**src/rtl/fp_addsub_arbiter.sv**
```systemverilog
// Two-port round-robin front end for one shared fixed-latency FP adder.
// One operation in flight; results return tagged with the requester id.
module fp_addsub_arbiter #(
  parameter int ADDER_LATENCY = 4,
  parameter int CNT_W = 4
) (
  input  logic        clock,
  input  logic        reset,
  input  logic        req0_valid,
  output logic        req0_ready,
  input  logic [31:0] req0_a,
  input  logic [31:0] req0_b,
  input  logic        req0_op,
  input  logic        req1_valid,
  output logic        req1_ready,
  input  logic [31:0] req1_a,
  input  logic [31:0] req1_b,
  input  logic        req1_op,
  output logic        resp_valid,
  input  logic        resp_ready,
  output logic        resp_id,
  output logic [31:0] resp_z,
  output logic [31:0] adder_a,
  output logic [31:0] adder_b,
  input  logic [31:0] adder_z,
  output logic        busy
);

  typedef enum logic [1:0] {
    IDLE,
    WAIT,
    DONE
  } state_t;

  state_t           state;
  state_t           state_nx;
  logic [CNT_W-1:0] cnt;
  logic             last_grant;
  logic             id_q;
  logic             gnt_vld;
  logic             gnt_id;
  logic             in_idle;
  logic             accept;
  logic             cnt_last;
  logic [31:0]      sel_a;
  logic [31:0]      sel_b;
  logic             sel_op;

  // Grant select: a lone requester wins, contention goes round-robin
  always_comb begin
    gnt_vld = 1'b0;
    gnt_id  = 1'b0;
    unique case (1'b1)
      (req0_valid && !req1_valid): begin
        gnt_vld = 1'b1;
        gnt_id  = 1'b0;
      end
      (!req0_valid && req1_valid): begin
        gnt_vld = 1'b1;
        gnt_id  = 1'b1;
      end
      (req0_valid && req1_valid): begin
        gnt_vld = 1'b1;
        gnt_id  = ~last_grant;
      end
      default: ;
    endcase
  end

  assign in_idle    = (state == IDLE) && !reset;
  assign accept     = in_idle && gnt_vld;
  assign req0_ready = accept && !gnt_id;
  assign req1_ready = accept && gnt_id;
  assign cnt_last   = (cnt == CNT_W'(1));
  assign sel_a      = gnt_id ? req1_a : req0_a;
  assign sel_b      = gnt_id ? req1_b : req0_b;
  assign sel_op     = gnt_id ? req1_op : req0_op;
  assign resp_id    = id_q;
  assign busy       = (state != IDLE);

  // Next-state: accept -> wait out the adder -> hold result until taken
  always_comb begin
    state_nx = state;
    unique case (state)
      IDLE: if (accept) state_nx = WAIT;
      WAIT: if (cnt_last) state_nx = DONE;
      DONE: if (resp_ready) state_nx = IDLE;
      default: state_nx = IDLE;
    endcase
  end

  // State register
  always_ff @(posedge clock) begin
    if (reset) state <= IDLE;
    else       state <= state_nx;
  end

  // Operand launch, latency countdown and result capture
  always_ff @(posedge clock) begin
    if (reset) begin
      adder_a    <= '0;
      adder_b    <= '0;
      id_q       <= 1'b0;
      last_grant <= 1'b1;
      cnt        <= '0;
      resp_z     <= '0;
      resp_valid <= 1'b0;
    end else begin
      if (accept) begin
        adder_a    <= sel_a;
        adder_b    <= {sel_b[31] ^ sel_op, sel_b[30:0]};
        id_q       <= gnt_id;
        last_grant <= gnt_id;
        cnt        <= CNT_W'(ADDER_LATENCY);
      end
      if (state == WAIT) begin
        if (cnt_last) begin
          resp_z     <= adder_z;
          resp_valid <= 1'b1;
        end else begin
          cnt <= cnt - CNT_W'(1);
        end
      end
      if (state == DONE && resp_ready) resp_valid <= 1'b0;
    end
  end

endmodule
```
**config.mk**
```make
export PLATFORM = ihp-sg13g2
export DESIGN_NAME = fp_addsub_arbiter
export DESIGN_NICKNAME = d
export VERILOG_FILES = /design/src/rtl/fp_addsub_arbiter.sv
export SDC_FILE = /design/constraint.sdc
export NUM_CORES = 1
export LEC_CHECK = 0
export ABC_CLOCK_PERIOD_IN_PS = 1300
export BUFFER_PORTS_ARGS = -buffer_cell sg13g2_buf_2
export CAP_MARGIN = 20
export CORE_AREA = 20 20 178 181
export DETAILED_ROUTE_END_ITERATION = 10
export DIE_AREA = 0 0 198 201
export GPL_TIMING_DRIVEN = 0
export PLACE_DENSITY = 0.69
export SETUP_SLACK_MARGIN = 0.5
export SYNTH_ARGS = -nofsm -noshare
export SYNTH_HDL_FRONTEND = slang
export SYNTH_SLANG_ARGS = --single-unit
```
**constraint.sdc**
```tcl
create_clock -name clock -period 1.3 [get_ports clock]
set_clock_uncertainty 0.05 [all_clocks]
set_input_delay 0.195 -clock clock [delete_from_list [all_inputs] [get_ports clock]]
set_output_delay 0.195 -clock clock [all_outputs]
set_load 0.01 [all_outputs]
```
======== Word-level counts from Yosys, hierarchy flattened ========
Index checks and enable logic that the tools add are counted.
cells by class
  add/subtract/negate cells ............... 1
  equal/unequal tests ..................... 6
  multiplexer cells ....................... 12
  bitwise logic cells ..................... 2
  reduce and logical (&&, ||, !) cells .... 18
operator list
  operator               count
  $mux W32               2
  $mux W4                3
  $logic_and A1 B1 Y1    8
  $mux W2                3
  $ne A2 B2 Y1 const B   3
  $pmux W2 S3            1
  $eq A4 B1 Y1 const B   1
  $logic_not A1 Y1       4
  $sub A4 B1 Y4 const B  1
  $reduce_and A3 Y1      1
  $reduce_or A3 Y1       1
  $eq A2 B1 Y1 const B   1
  $eq A2 B2 Y1 const B   1
  $logic_not A2 Y1       1
  $mux W1                2
  $pmux W1 S2            1
  $reduce_and A2 Y1      1
  $reduce_bool A2 Y1     1
  $reduce_or A2 Y1       1
  $not A1 Y1             1
  $xor A1 B1 Y1          1
storage, ports and cells
  register bits ........................... 105

======== Longest topological paths before layout ========
Gate-level depths: netlist of the first run.
  depth in word-level cells ............... 8
  depth in mapped cells ................... 8
  mapped depth without buffers ............ 5

======== Worst setup path before layout of the first run ========
No wires, ideal clock.
  path type ............................... reg2reg
  start ................................... reg cnt[1]
  end ..................................... reg resp_valid
  library setup time ...................... 138 ps
  data arrival time ....................... 824 ps
  slack ................................... 288 ps
  cell stages (with the launch flop) ...... 7
  path through ............................ dfrbpq_1 or2_1 buf_4 or3_2 buf_8 buf_8 a221oi_1
between the ends
  word-level cells in the longest chain between the ends .. 2
RTL lines
  item                         line  text
  start: declaration           37    logic [CNT_W-1:0] cnt;
  start signal: assignment     114   cnt <= CNT_W'(ADDER_LATENCY);
  start signal: assignment     121   cnt <= cnt - CNT_W'(1);
  $eq A4 B1 Y1                 74    assign cnt_last = (cnt == CNT_W'(1));
  $reduce_and A2 Y1 (no line)  -
  end signal: assignment       107   resp_valid <= 1'b0;
  end signal: assignment       119   resp_valid <= 1'b1;
  end signal: assignment       124   if (state == DONE && resp_ready) resp_valid <= 1'b0;
  end: declaration             19    output logic resp_valid,
No other way between the ends.
A chain may end at the register's enable or synchronous reset.

======== Worst setup path after layout of the first run ========
  start ................................... reg state[1]
  end ..................................... reg cnt[0]
between the ends
  word-level cells in the longest chain between the ends .. 6
  elaborated cells between the ends (all ways) .. 7
  classes of those cells .................. eq/ne: 1; mux: 3; reduce/logical: 3
RTL lines
  item                      line  text
  start: declaration        35    state_t state;
  start signal: assignment  95    else state <= state_nx;
  $logic_not A2 Y1          70    assign in_idle = (state == IDLE) && !reset;
  $logic_and A1 B1 Y1       70
  $logic_and A1 B1 Y1       71    assign accept = in_idle && gnt_vld;
  $mux W4                   109   if (accept) begin
  $mux W4                   117   if (cnt_last) begin
  $mux W4 (*)               116   if (state == WAIT) begin
Every way passes the cells marked *; elsewhere a longest branch is shown, timed or not.

==> flow_metrics.tcl, run 1 <==
set metrics [dict create \
    fill_cells 963 \
    p_total_uw 10300 \
    slew_headroom_pct 88.6 \
    drive_gt1_share_pct 50.7 \
    first_pass_iters 4 \
    fin_nets 1345 \
    drt-metal2-wl_um 19400 \
    track_usage_pct 10.5 \
    violations "max-fanout violations, negative setup slack" \
    ys_seq_area_share_pct 52.2 \
    synth_area_leader_cell "dfrbpq_1" \
    synth_cell_types 30 \
    power_density_nw_per_um2 536 \
    muxShareOfSynthArea_pct 0.184 \
    p_sw_uw 2090 \
    setup_tns_ns -0.00541 \
    maxCapViolCount 0 \
    power_leakage_uw 0.554 \
    cts_buffers 17 \
    antenna_found_initial 0 \
    syn_inst 563 \
    areaGrowthSynthToFinish_pct 94.9 \
    gp_congestion 0.616 \
    die_area_um2 39800 \
    syn_area_per_cell_um2 17.5 \
    ys_top_cells_by_area "dfrbpq_1 (52%), a21oi_1 (13%), and3_1 (8.1%)" \
    post-route-period-util_pct 100 \
    yosysWarnings 1 \
    antenna_cells 0 \
    start_util_pct 40.4 \
    metal3_length_um 14100 \
    swShare_pct 20.3 \
    rr_worst_depth 13 \
    final_max_slew_viol_count 0 \
    multi_input_area_um2 4470 \
    grt_max_degree 17 \
    critPathMaxFanout 4 \
    fin_hold_ws_ns 0.00566 \
    final_cells 1190 \
    synth-seq-cells 105 \
    combPwrFrac_pct 24.4 \
    yosys.area_share.simple_pct 16.5 \
    rsz0062_at_grt "true" \
    fmaxAchievable_mhz 766 \
    cp-start-kind "flip-flop" \
    end_kind "flip-flop" \
    wirelength_um 34600 \
    drtAntennaViolNets 0 \
    drtIter0Drc 312 \
    port_buffers 265 \
    synth_xor_xnor_area_share_pct 0.294 \
    clk_pin_slew_ns 0.03 \
    htreeDepth 4 \
    clk_latency_ns 0.30 \
    hold_class "input port to flip-flop" \
    seq_area_um2 5230 \
    die_width_um 198 \
    core_area_um2 24400 \
    nWellTaps 0 \
    place_area_um2 14200 \
    grt_pass1_vias 6192 \
    dp.cells 985 \
    dpl.hpwl_um 23700 \
    row_count 41 \
    regToRegSetupSlack_ns -0.005 \
    root_buffer "buf_8" \
    wl_metal4_um 1070 \
    highest_layer "Metal5" \
    drt-vias-per-instance 5.24 \
    synth-compound-area-share_pct 23.6 \
    cts.path.max_buffers 2 \
    globalRouteOverflowTotal 0 \
    status "finished, violations left" \
    layout_setup_ws_ns -0.00541 \
    wl_per_cell_um 29.0 \
    fin_crit_ns 1.31 \
    required_ns 1.42 \
    peakVddDrop_uv 6950 \
    ios 268 \
    hold_viol_final 0 \
    vias 6241 \
    cts_tree "done" \
    p_int_uw 8200 \
    worst_pin_slew_ns 0.285 \
    seqPwrFrac_pct 47.3 \
    final_area_um2 19200 \
    yosysTopAreaCellShare_pct 52.2 \
    finalSetupViolCount 1 \
    drcViolationCount 0 \
    cts.sinks 105 \
    synth_comb_area_leader "compound AO/OA/AOI/OAI gates" \
    grt_pass1_wl_um 46100 \
    pwr-share-clk_pct 28.4 \
    crit_arrival_ns 1.43 \
    synth_area_um2 9860 \
    die_h_um 201 \
    worstSetupPathType "flip-flop to flip-flop" \
    whs_path_depth 2 \
    drv_fanout 1 \
]
==> sequential cells by signal (all words and copies together) (netlist names) <==
| signal | cells |
|---|---|
| state | 2 |
| resp_id | 1 |
| adder_a | 32 |
| resp_valid | 1 |
| adder_b | 32 |
| resp_z | 32 |
| cnt | 4 |
| last_grant | 1 |
==> worst max-delay path, cell delays in order (launching register included) <==
cell      delay [ns]
dfrbpq_2        0.19
nor2_2          0.07
buf_1           0.08
buf_1           0.07
buf_1           0.07
buf_2           0.07
buf_2           0.07
buf_1           0.06
buf_1           0.07
buf_2           0.09
buf_8           0.08
nand2b_2        0.08
nand3_1         0.06
a21oi_1         0.07
==> metrics by stage <==
stage	utilization (%)	setup slack [ns]
2_1_floorplan	-	0.305
3_3_place_gp	56.4	0.194
3_5_place_dp	58.0	-0.542
4_1_cts	73.6	-0.00422
5_1_grt	78.8	-0.0595
6_report	78.8	-0.00541
==> synthesized netlist by cell type (all sizes together) <==
cell type / number
a21oi: 167
a221oi: 1
a22oi: 1
and3: 63
buf: 54
dfrbpq: 105
dlygate4sd2: 2
inv: 5
mux2: 1
nand2: 68
nand2b: 5
nand3: 3
nand3b: 1
nor2: 5
nor2b: 3
nor3: 4
o21ai: 69
or2: 2
or3: 1
tiehi: 1
xnor2: 1
xor2: 1
==> placed cells by master, fill, tap and decap left out, types with 8 or more instances in the layout <==
| cell | instances |
|---|---|
| a21oi_1 | 79 |
| dfrbpq_2 | 45 |
| nand2_2 | 60 |
| nand2_1 | 8 |
| tiehi | 105 |
| buf_1 | 152 |
| o21ai_1 | 69 |
| buf_2 | 254 |
| dfrbpq_1 | 60 |
| buf_8 | 71 |
| buf_16 | 71 |
| a21oi_2 | 88 |
| inv_1 | 10 |
| dlygate4sd3_1 | 20 |
| and3_1 | 63 |
==> power by group through the flow <==
stage	Combinational, uW	Clock (uW)	Sequential, uW
floorplan	811	0	4890
global placement	1420	0	4850
detailed placement	1500	0	4860
CTS	2150	2950	4830
global route	2660	3100	4880
finish	2510	2920	4870
==> per-layer routing <==
metal,vias up,global-route usage [%]
Metal1,3213,-
Metal2,2849,26.8
Metal3,177,16.4
Metal4,2,0.0683
Metal5,-,0
==> path summary, 6_finish.rpt <==
path / startpoint / endpoint
setup / recovery: state[1]$_SDFFE_PP0P_ / cnt[0]$_SDFF_PP0_
hold / removal: resp_ready / resp_valid$_SDFFE_PP0P_
setup reg to reg: state[1]$_SDFFE_PP0P_ / cnt[0]$_SDFF_PP0_
hold reg to reg: resp_z[24]$_SDFFE_PP0P_ / resp_z[24]$_SDFFE_PP0P_
==> final cells by class <==
type	count	area share, %
Buffer	56	7.68
Clock buffer	24	4.16
Sequential cell	105	27.2
Timing Repair Buffer	492	33.4
Inverter	5	0.179
Multi-Input combinational cell	396	23.3
Clock inverter	7	0.198
Tie cell	105	3.96
==> cell families after synthesis <==
family                 after synthesis
AND/OR/NAND/NOR                    155
flip-flops                         105
XOR/XNOR                             2
other                                1
multiplexers                         1
buffers and inverters               61
AO/OA/AOI/OAI                      238
==> timing repair <==
| action | 4_1_cts | 5_1_grt |
|---|---|---|
| pin swaps | 76 | 25 |
| setup buffers | 106 | 48 |
| hold buffers | 18 | 2 |
| setup endpoints to repair | 206 | 206 |
| resized for setup | 220 | 99 |
| hold endpoints to repair | 18 | 2 |
No activity file was read; power rests on OpenSTA's default activity.
==> inputs of run 2 (changes only) <==
--- a/config.mk
+++ b/config.mk
@@ -8,11 +8,11 @@
 export ABC_CLOCK_PERIOD_IN_PS = 1300
 export BUFFER_PORTS_ARGS = -buffer_cell sg13g2_buf_2
 export CAP_MARGIN = 20
-export CORE_AREA = 20 20 178 181
+export CORE_AREA = 20 20 175 178
 export DETAILED_ROUTE_END_ITERATION = 10
-export DIE_AREA = 0 0 198 201
+export DIE_AREA = 0 0 195 198
 export GPL_TIMING_DRIVEN = 0
-export PLACE_DENSITY = 0.69
+export PLACE_DENSITY = 0.71
 export SETUP_SLACK_MARGIN = 0.5
 export SYNTH_ARGS = -nofsm -noshare
 export SYNTH_HDL_FRONTEND = slang
==> run 2 against run 1 <==
The run ends with max-fanout violations unresolved. Non-clock buffer count fell by 17. Wire length fell by 6.9%. Final area fell by 3.6%. Power fell by 1.7%. Cell count fell by 2.0%. Via count fell by 3.2%. Register-to-register slack improved by 0.05 ns. Sequential share of layout area rose by 0.96 points. Hold slack improved by 0.013 ns. Flip-flop and latch count did not move. Global-route usage fell by 0.10 points. Clock power fell by 3%.
==> flow_metrics.tcl, run 2 (synthesis results as in run 1) <==
set metrics [dict create \
    rr_worst_depth 12 \
    cts.path.max_buffers 2 \
    drt-vias-per-instance 5.18 \
    cts_tree "done" \
    worstSetupPathType "flip-flop to output port" \
    required_ns 1.05 \
    wl_per_cell_um 27.6 \
    violations "max-fanout violations" \
    row_count 41 \
    htreeDepth 4 \
    fin_hold_ws_ns 0.0182 \
    grt_pass1_wl_um 44900 \
    root_buffer "buf_8" \
    end_kind "output port" \
    drv_fanout 1 \
    drcViolationCount 0 \
    nWellTaps 0 \
    drt-metal2-wl_um 18000 \
    mostFrequentLayoutCell "buf_2" \
    areaGrowthSynthToFinish_pct 87.9 \
    critPathMaxFanout 2 \
    first_pass_iters 4 \
    r2r_end "adder_b[29]$_SDFFE_PP0P_" \
    reg2reg_from "state[1]$_SDFFE_PP0P_" \
    fmaxAchievable_mhz 771 \
    cts_buffers 17 \
    die_h_um 198 \
    dpl.hpwl_um 23500 \
    cp-start-kind "flip-flop" \
    grt_pass1_vias 6089 \
    hold_viol_final 0 \
    antenna_cells 0 \
    peakVddDrop_uv 6580 \
    die_width_um 195 \
    regToRegSetupSlack_ns 0.04 \
    seqPwrFrac_pct 48.0 \
    final_util_pct 77.3 \
    fin_nets 1328 \
    fin_crit_ns 1.30 \
    place_area_um2 14200 \
    hold_class "input port to flip-flop" \
    maxCapViolCount 0 \
    reg_top3 "adder_a x32, adder_b x32, resp_z x32" \
    track_usage_pct 10.4 \
    ios 268 \
    rsz0062_at_grt "true" \
    crit_arrival_ns 1.05 \
    start_util_pct 41.2 \
    core_area_um2 24000 \
    whs_path_depth 3 \
    status "finished, violations left" \
    grt_max_degree 17 \
    hold_path_end "resp_z[25]$_SDFFE_PP0P_" \
    clk_latency_ns 0.30 \
    layout_common_cells "buf_2 (255), buf_1 (136), tiehi (105)" \
    post-route-period-util_pct 99.8 \
    port_buffers 265 \
    die_area_um2 38600 \
    vias 6043 \
    power_leakage_uw 0.555 \
    power_density_nw_per_um2 547 \
    final_area_um2 18500 \
    drtIter0Drc 296 \
    drtAntennaViolNets 0 \
    dp_slack_ns -0.468 \
    antenna_found_initial 0 \
    swShare_pct 20.1 \
    hold_path_startpoint "adder_z[25]" \
    wirelength_um 32200 \
    slew_headroom_pct 87.2 \
    wl_metal4_um 659 \
    layout_setup_ws_ns 0.00258 \
    p_int_uw 8090 \
    p_sw_uw 2040 \
    combPwrFrac_pct 24.0 \
    cts.sinks 105 \
    pwr-share-clk_pct 28.0 \
    metal3_length_um 13500 \
    drive_gt1_share_pct 48.6 \
    worst_pin_slew_ns 0.321 \
    gp_congestion 0.611 \
    clk_pin_slew_ns 0.03 \
    globalRouteOverflowTotal 0 \
    final_max_slew_viol_count 0 \
    setup_tns_ns 0 \
    finalSetupViolCount 0 \
]
-- run 2: worst max-delay path, stage by stage, from the launching register on --
cell and delay [ns]:
dfrbpq_2 0.18, nand2_2 0.04, nand2_2 0.05, buf_8 0.08, buf_16 0.07, buf_16 0.07, buf_16 0.07, nor3_2 0.08
buf_2 0.11
-- run 2: timing repair --
action | CTS | global route
hold endpoints to repair | 17 | 0
gates resized for setup | 158 | 89
setup endpoints to repair | 206 | 206
hold buffers | 18 | 0
setup buffers | 92 | 47
pin swaps | 18 | 23
gates cloned | 0 | 0
-- run 2: how the worst max path moves through the flow --
stage | start | to | slack [ns] | cells after the start
after floorplan | cnt[1]$_SDFF_PP0_ | resp_valid$_SDFFE_PP0P_ | 0.31 | 6
after global placement | state[0]$_SDFFE_PP0P_ | adder_a[12]$_SDFFE_PP0P_ | 0.21 | 7
after detailed placement | state[0]$_SDFFE_PP0P_ | adder_a[19]$_SDFFE_PP0P_ | -0.47 | 10
after CTS | last_grant$_SDFFE_PP1P_ | req1_ready | -0.01 | 8
after global routing | last_grant$_SDFFE_PP1P_ | req1_ready | -0.07 | 8
final | last_grant$_SDFFE_PP1P_ | req1_ready | 0.003 | 8
-- run 2: metal layers --
| layer | up-vias | global-route usage, % | share of wire, % |
|---|---|---|---|
| Metal4 | 0 | 0.0815 | 2.0 |
| Metal2 | 2739 | 26.7 | 56 |
| Metal3 | 128 | 16.1 | 42 |
| Metal5 | - | 0 | 0 |
| Metal1 | 3176 | - | - |
-- run 2: per-stage QoR --
step	cells	power, uW
global route	1166	10400
floorplan	667	5710
CTS	1119	9810
finish	1166	10100
global placement	932	6270
detailed placement	985	6350
-- run 2: cell type report --
type	instances	area (um2)
clock inverter	7	38.1
clock buffer	17	749
tie	105	762
fill	980	5430
inverter	5	34.5
buffer	56	1380
timing repair buffer	475	5960
multi-input combinational	396	4390
sequential	105	5210
-- run 2: power groups by stage --
stage	clock network, uW	registers [uW]	logic (uW)
detailed placement	0	4860	1490
CTS	2880	4820	2110
finish	2830	4860	2430
global placement	0	4850	1420
global route	2990	4880	2580
floorplan	0	4890	811
==> inputs of run 3 (changes only) <==
==> config.mk (replaced) <==
export PLATFORM = ihp-sg13g2
export DESIGN_NAME = fp_addsub_arbiter
export DESIGN_NICKNAME = d
export VERILOG_FILES = /design/src/rtl/fp_addsub_arbiter.sv
export SDC_FILE = /design/constraint.sdc
export NUM_CORES = 1
export LEC_CHECK = 0
export ABC_AREA = 1
export BUFFER_PORTS_ARGS = -buffer_cell sg13g2_buf_2
export CAP_MARGIN = 20
export CORE_AREA = 20 20 183 186
export DETAILED_ROUTE_END_ITERATION = 10
export DIE_AREA = 0 0 203 206
export GPL_TIMING_DRIVEN = 0
export PLACE_DENSITY = 0.69
export SETUP_SLACK_MARGIN = 0.5
export SYNTH_ARGS = -nofsm -noshare
export SYNTH_HDL_FRONTEND = slang
export SYNTH_SLANG_ARGS = --single-unit
==> run 3 against run 2 <==
The flow finishes with violations (max-fanout violations, negative setup slack). Setup slack worse by 0.063 ns. First-iteration DRC count is 7.4% lower. Final area increased by 4.0%. Die area increased by 8.3%. Synthesized area rose by 11%. Largest power group unchanged.
==> flow_metrics.tcl, run 3 <==
set metrics [dict create \
    synth_cell_types 25 \
    setup_tns_ns -0.126 \
    regToRegSetupSlack_ns -0.01 \
    antenna_found_initial 0 \
    nWellTaps 0 \
    fmaxAchievable_mhz 735 \
    combPwrFrac_pct 19.7 \
    reg2reg_from "state[0]$_SDFFE_PP0P_" \
    clk_pin_slew_ns 0.03 \
    violations "max-fanout violations, negative setup slack" \
    yosysWarnings 1 \
    seqPwrFrac_pct 49.7 \
    synth_area_um2 10900 \
    rr_worst_depth 13 \
    cts_tree "done" \
    areaGrowthSynthToFinish_pct 76.5 \
    first_pass_iters 5 \
    track_usage_pct 9.80 \
    die_area_um2 41800 \
    row_count 43 \
    slew_headroom_pct 89.3 \
    maxCapViolCount 0 \
    drive_gt1_share_pct 56.3 \
    fin_hold_ws_ns 0.0244 \
    cts.path.max_buffers 2 \
    dpl.hpwl_um 24200 \
    finalSetupViolCount 10 \
    post-route-period-util_pct 105 \
    drt-vias-per-instance 4.76 \
    ios 268 \
    ys_top_cells_by_area "dfrbpq_1 (47%), nand2_1 (17%), a21oi_2 (8.1%)" \
    wl_per_cell_um 25.3 \
    crit_arrival_ns 1.12 \
    grt_pass1_vias 6297 \
    final_max_slew_viol_count 0 \
    vias 6094 \
    status "finished, violations left" \
    p_sw_uw 1830 \
    dp.cells 1103 \
    hold_class "input port to flip-flop" \
    end_kind "output port" \
    port_buffers 266 \
    htreeDepth 4 \
    critPathMaxFanout 3 \
    mostFrequentLayoutCell "nand2_1" \
    clk_latency_ns 0.30 \
    syn_area_per_cell_um2 15.9 \
    ys_seq_area_share_pct 47.1 \
    antenna_cells 0 \
    worst_pin_slew_ns 0.269 \
    drtAntennaViolNets 0 \
    synthFlopType "dfrbpq_1" \
    start_util_pct 41.3 \
    fin_crit_ns 1.36 \
    drtIter0Drc 274 \
    reg_top3 "adder_a x32, adder_b x32, resp_z x32" \
    synth.most_common_cell "nand2_1" \
    place_area_um2 14800 \
    required_ns 1.05 \
    yosys-top-cells-count "nand2_1 (257), dfrbpq_1 (105), nand2_2 (71)" \
    crit_end "req0_ready" \
    drcViolationCount 0 \
    wirelength_um 32400 \
    p_int_uw 7640 \
    drv_fanout 1 \
    cts.sinks 105 \
    pwr-share-clk_pct 30.7 \
    yosysTopAreaCellShare_pct 47.1 \
    cts_buffers 17 \
    power_leakage_uw 0.664 \
    fill_cells 1197 \
    grt_pass1_wl_um 45700 \
    die_width_um 203 \
    synth_area_leader_cell "dfrbpq_1" \
    swShare_pct 19.3 \
    peakVddDrop_uv 10600 \
    core_area_um2 26400 \
    final_cells 1280 \
    dp_slack_ns -0.548 \
    cp-start-kind "flip-flop" \
    hold_viol_final 0 \
    final_area_um2 19300 \
    grt_max_degree 17 \
    layout_common_cells "nand2_1 (244), buf_2 (229), buf_1 (135)" \
    power_density_nw_per_um2 492 \
    worstSetupPathType "flip-flop to output port" \
    globalRouteOverflowTotal 0 \
    rsz0062_at_grt "true" \
    gp_congestion 0.611 \
    layout_setup_ws_ns -0.0603 \
    root_buffer "buf_8" \
    r2r_end "adder_b[13]$_SDFFE_PP0P_" \
    syn_inst 688 \
    fin_nets 1434 \
    die_h_um 206 \
    crit_start "state[0]$_SDFFE_PP0P_" \
    synth-seq-cells 105 \
]
## run 3: layout make-up
type                            instances  area [um2]  share of cell area [%]
Buffer                                 48        1130                    5.87
Multi-Input combinational cell        522        5190                    26.9
Clock buffer                           25         807                    4.19
Inverter                               12         127                   0.659
Clock inverter                          7        38.1                   0.198
Timing Repair Buffer                  456        5940                    30.9
Sequential cell                       105        5260                    27.3
Tie cell                              105         762                    3.96
## run 3: logic make-up (layout without fill, tap and decap cells)
| kind of cell | after synthesis | after routing | synth area share [%] |
|---|---|---|---|
| flops | 105 | 105 | 47.1 |
| buf+inv | 60 | 548 | 8.26 |
| xor+xnor | 2 | 2 | 0.266 |
| simple gates | 444 | 444 | 34.9 |
| other cells | 1 | 105 | 0.0665 |
| compound gates | 76 | 76 | 9.39 |
## run 3: power groups by stage
stage                     sequential [uW]  combinational [uW]  clock (uW)
after floorplan                      4710                 666           0
after global placement               4690                1130           0
after detailed placement             4700                1190           0
after CTS                            4680                1610        2960
after global routing                 4710                2000        3080
final                                4700                1860        2900
## run 3: timing repair
action,in CTS,in global routing
hold buffers,0,3
setup endpoints to repair,206,206
hold endpoints to repair,0,3
setup buffers,86,56
pin swaps,36,27
gates resized for setup,217,117
## run 3: how the worst min path moves through the flow
stage                        startpoint                        to  slack (ns)  depth (start not counted)
6_report                    adder_z[30]   resp_z[30]$_SDFFE_PP0P_        0.02                          3
3_5_place_dp   adder_a[20]$_SDFFE_PP0P_  adder_a[20]$_SDFFE_PP0P_        0.25                          2
3_3_place_gp   adder_a[20]$_SDFFE_PP0P_  adder_a[20]$_SDFFE_PP0P_        0.24                          2
2_1_floorplan         cnt[3]$_SDFF_PP0_         cnt[3]$_SDFF_PP0_        0.24                          2
4_1_cts                     adder_z[23]   resp_z[23]$_SDFFE_PP0P_       0.004                          3
5_1_grt                      adder_z[4]    resp_z[4]$_SDFFE_PP0P_       0.001                          3
## run 3: critical path, stage by stage, from the launching register on
cell      delay, ns
dfrbpq_2       0.19
nor2_2         0.08
nand3_1        0.13
buf_8          0.12
buf_16         0.07
buf_16         0.07
nor2_2         0.07
buf_8          0.09
## run 3: per-layer routing
metal	track usage [%]	wire [um]
Metal2	25.1	18400
Metal3	15.1	13500
Metal4	0.182	530
Metal5	0	0
## run 3: through the flow
stage          util, %  total power [uW]
2_1_floorplan        -              5380
3_3_place_gp      54.5              5820
3_5_place_dp      55.8              5890
4_1_cts           67.5              9250
5_1_grt           72.8              9790
6_report          72.8              9470
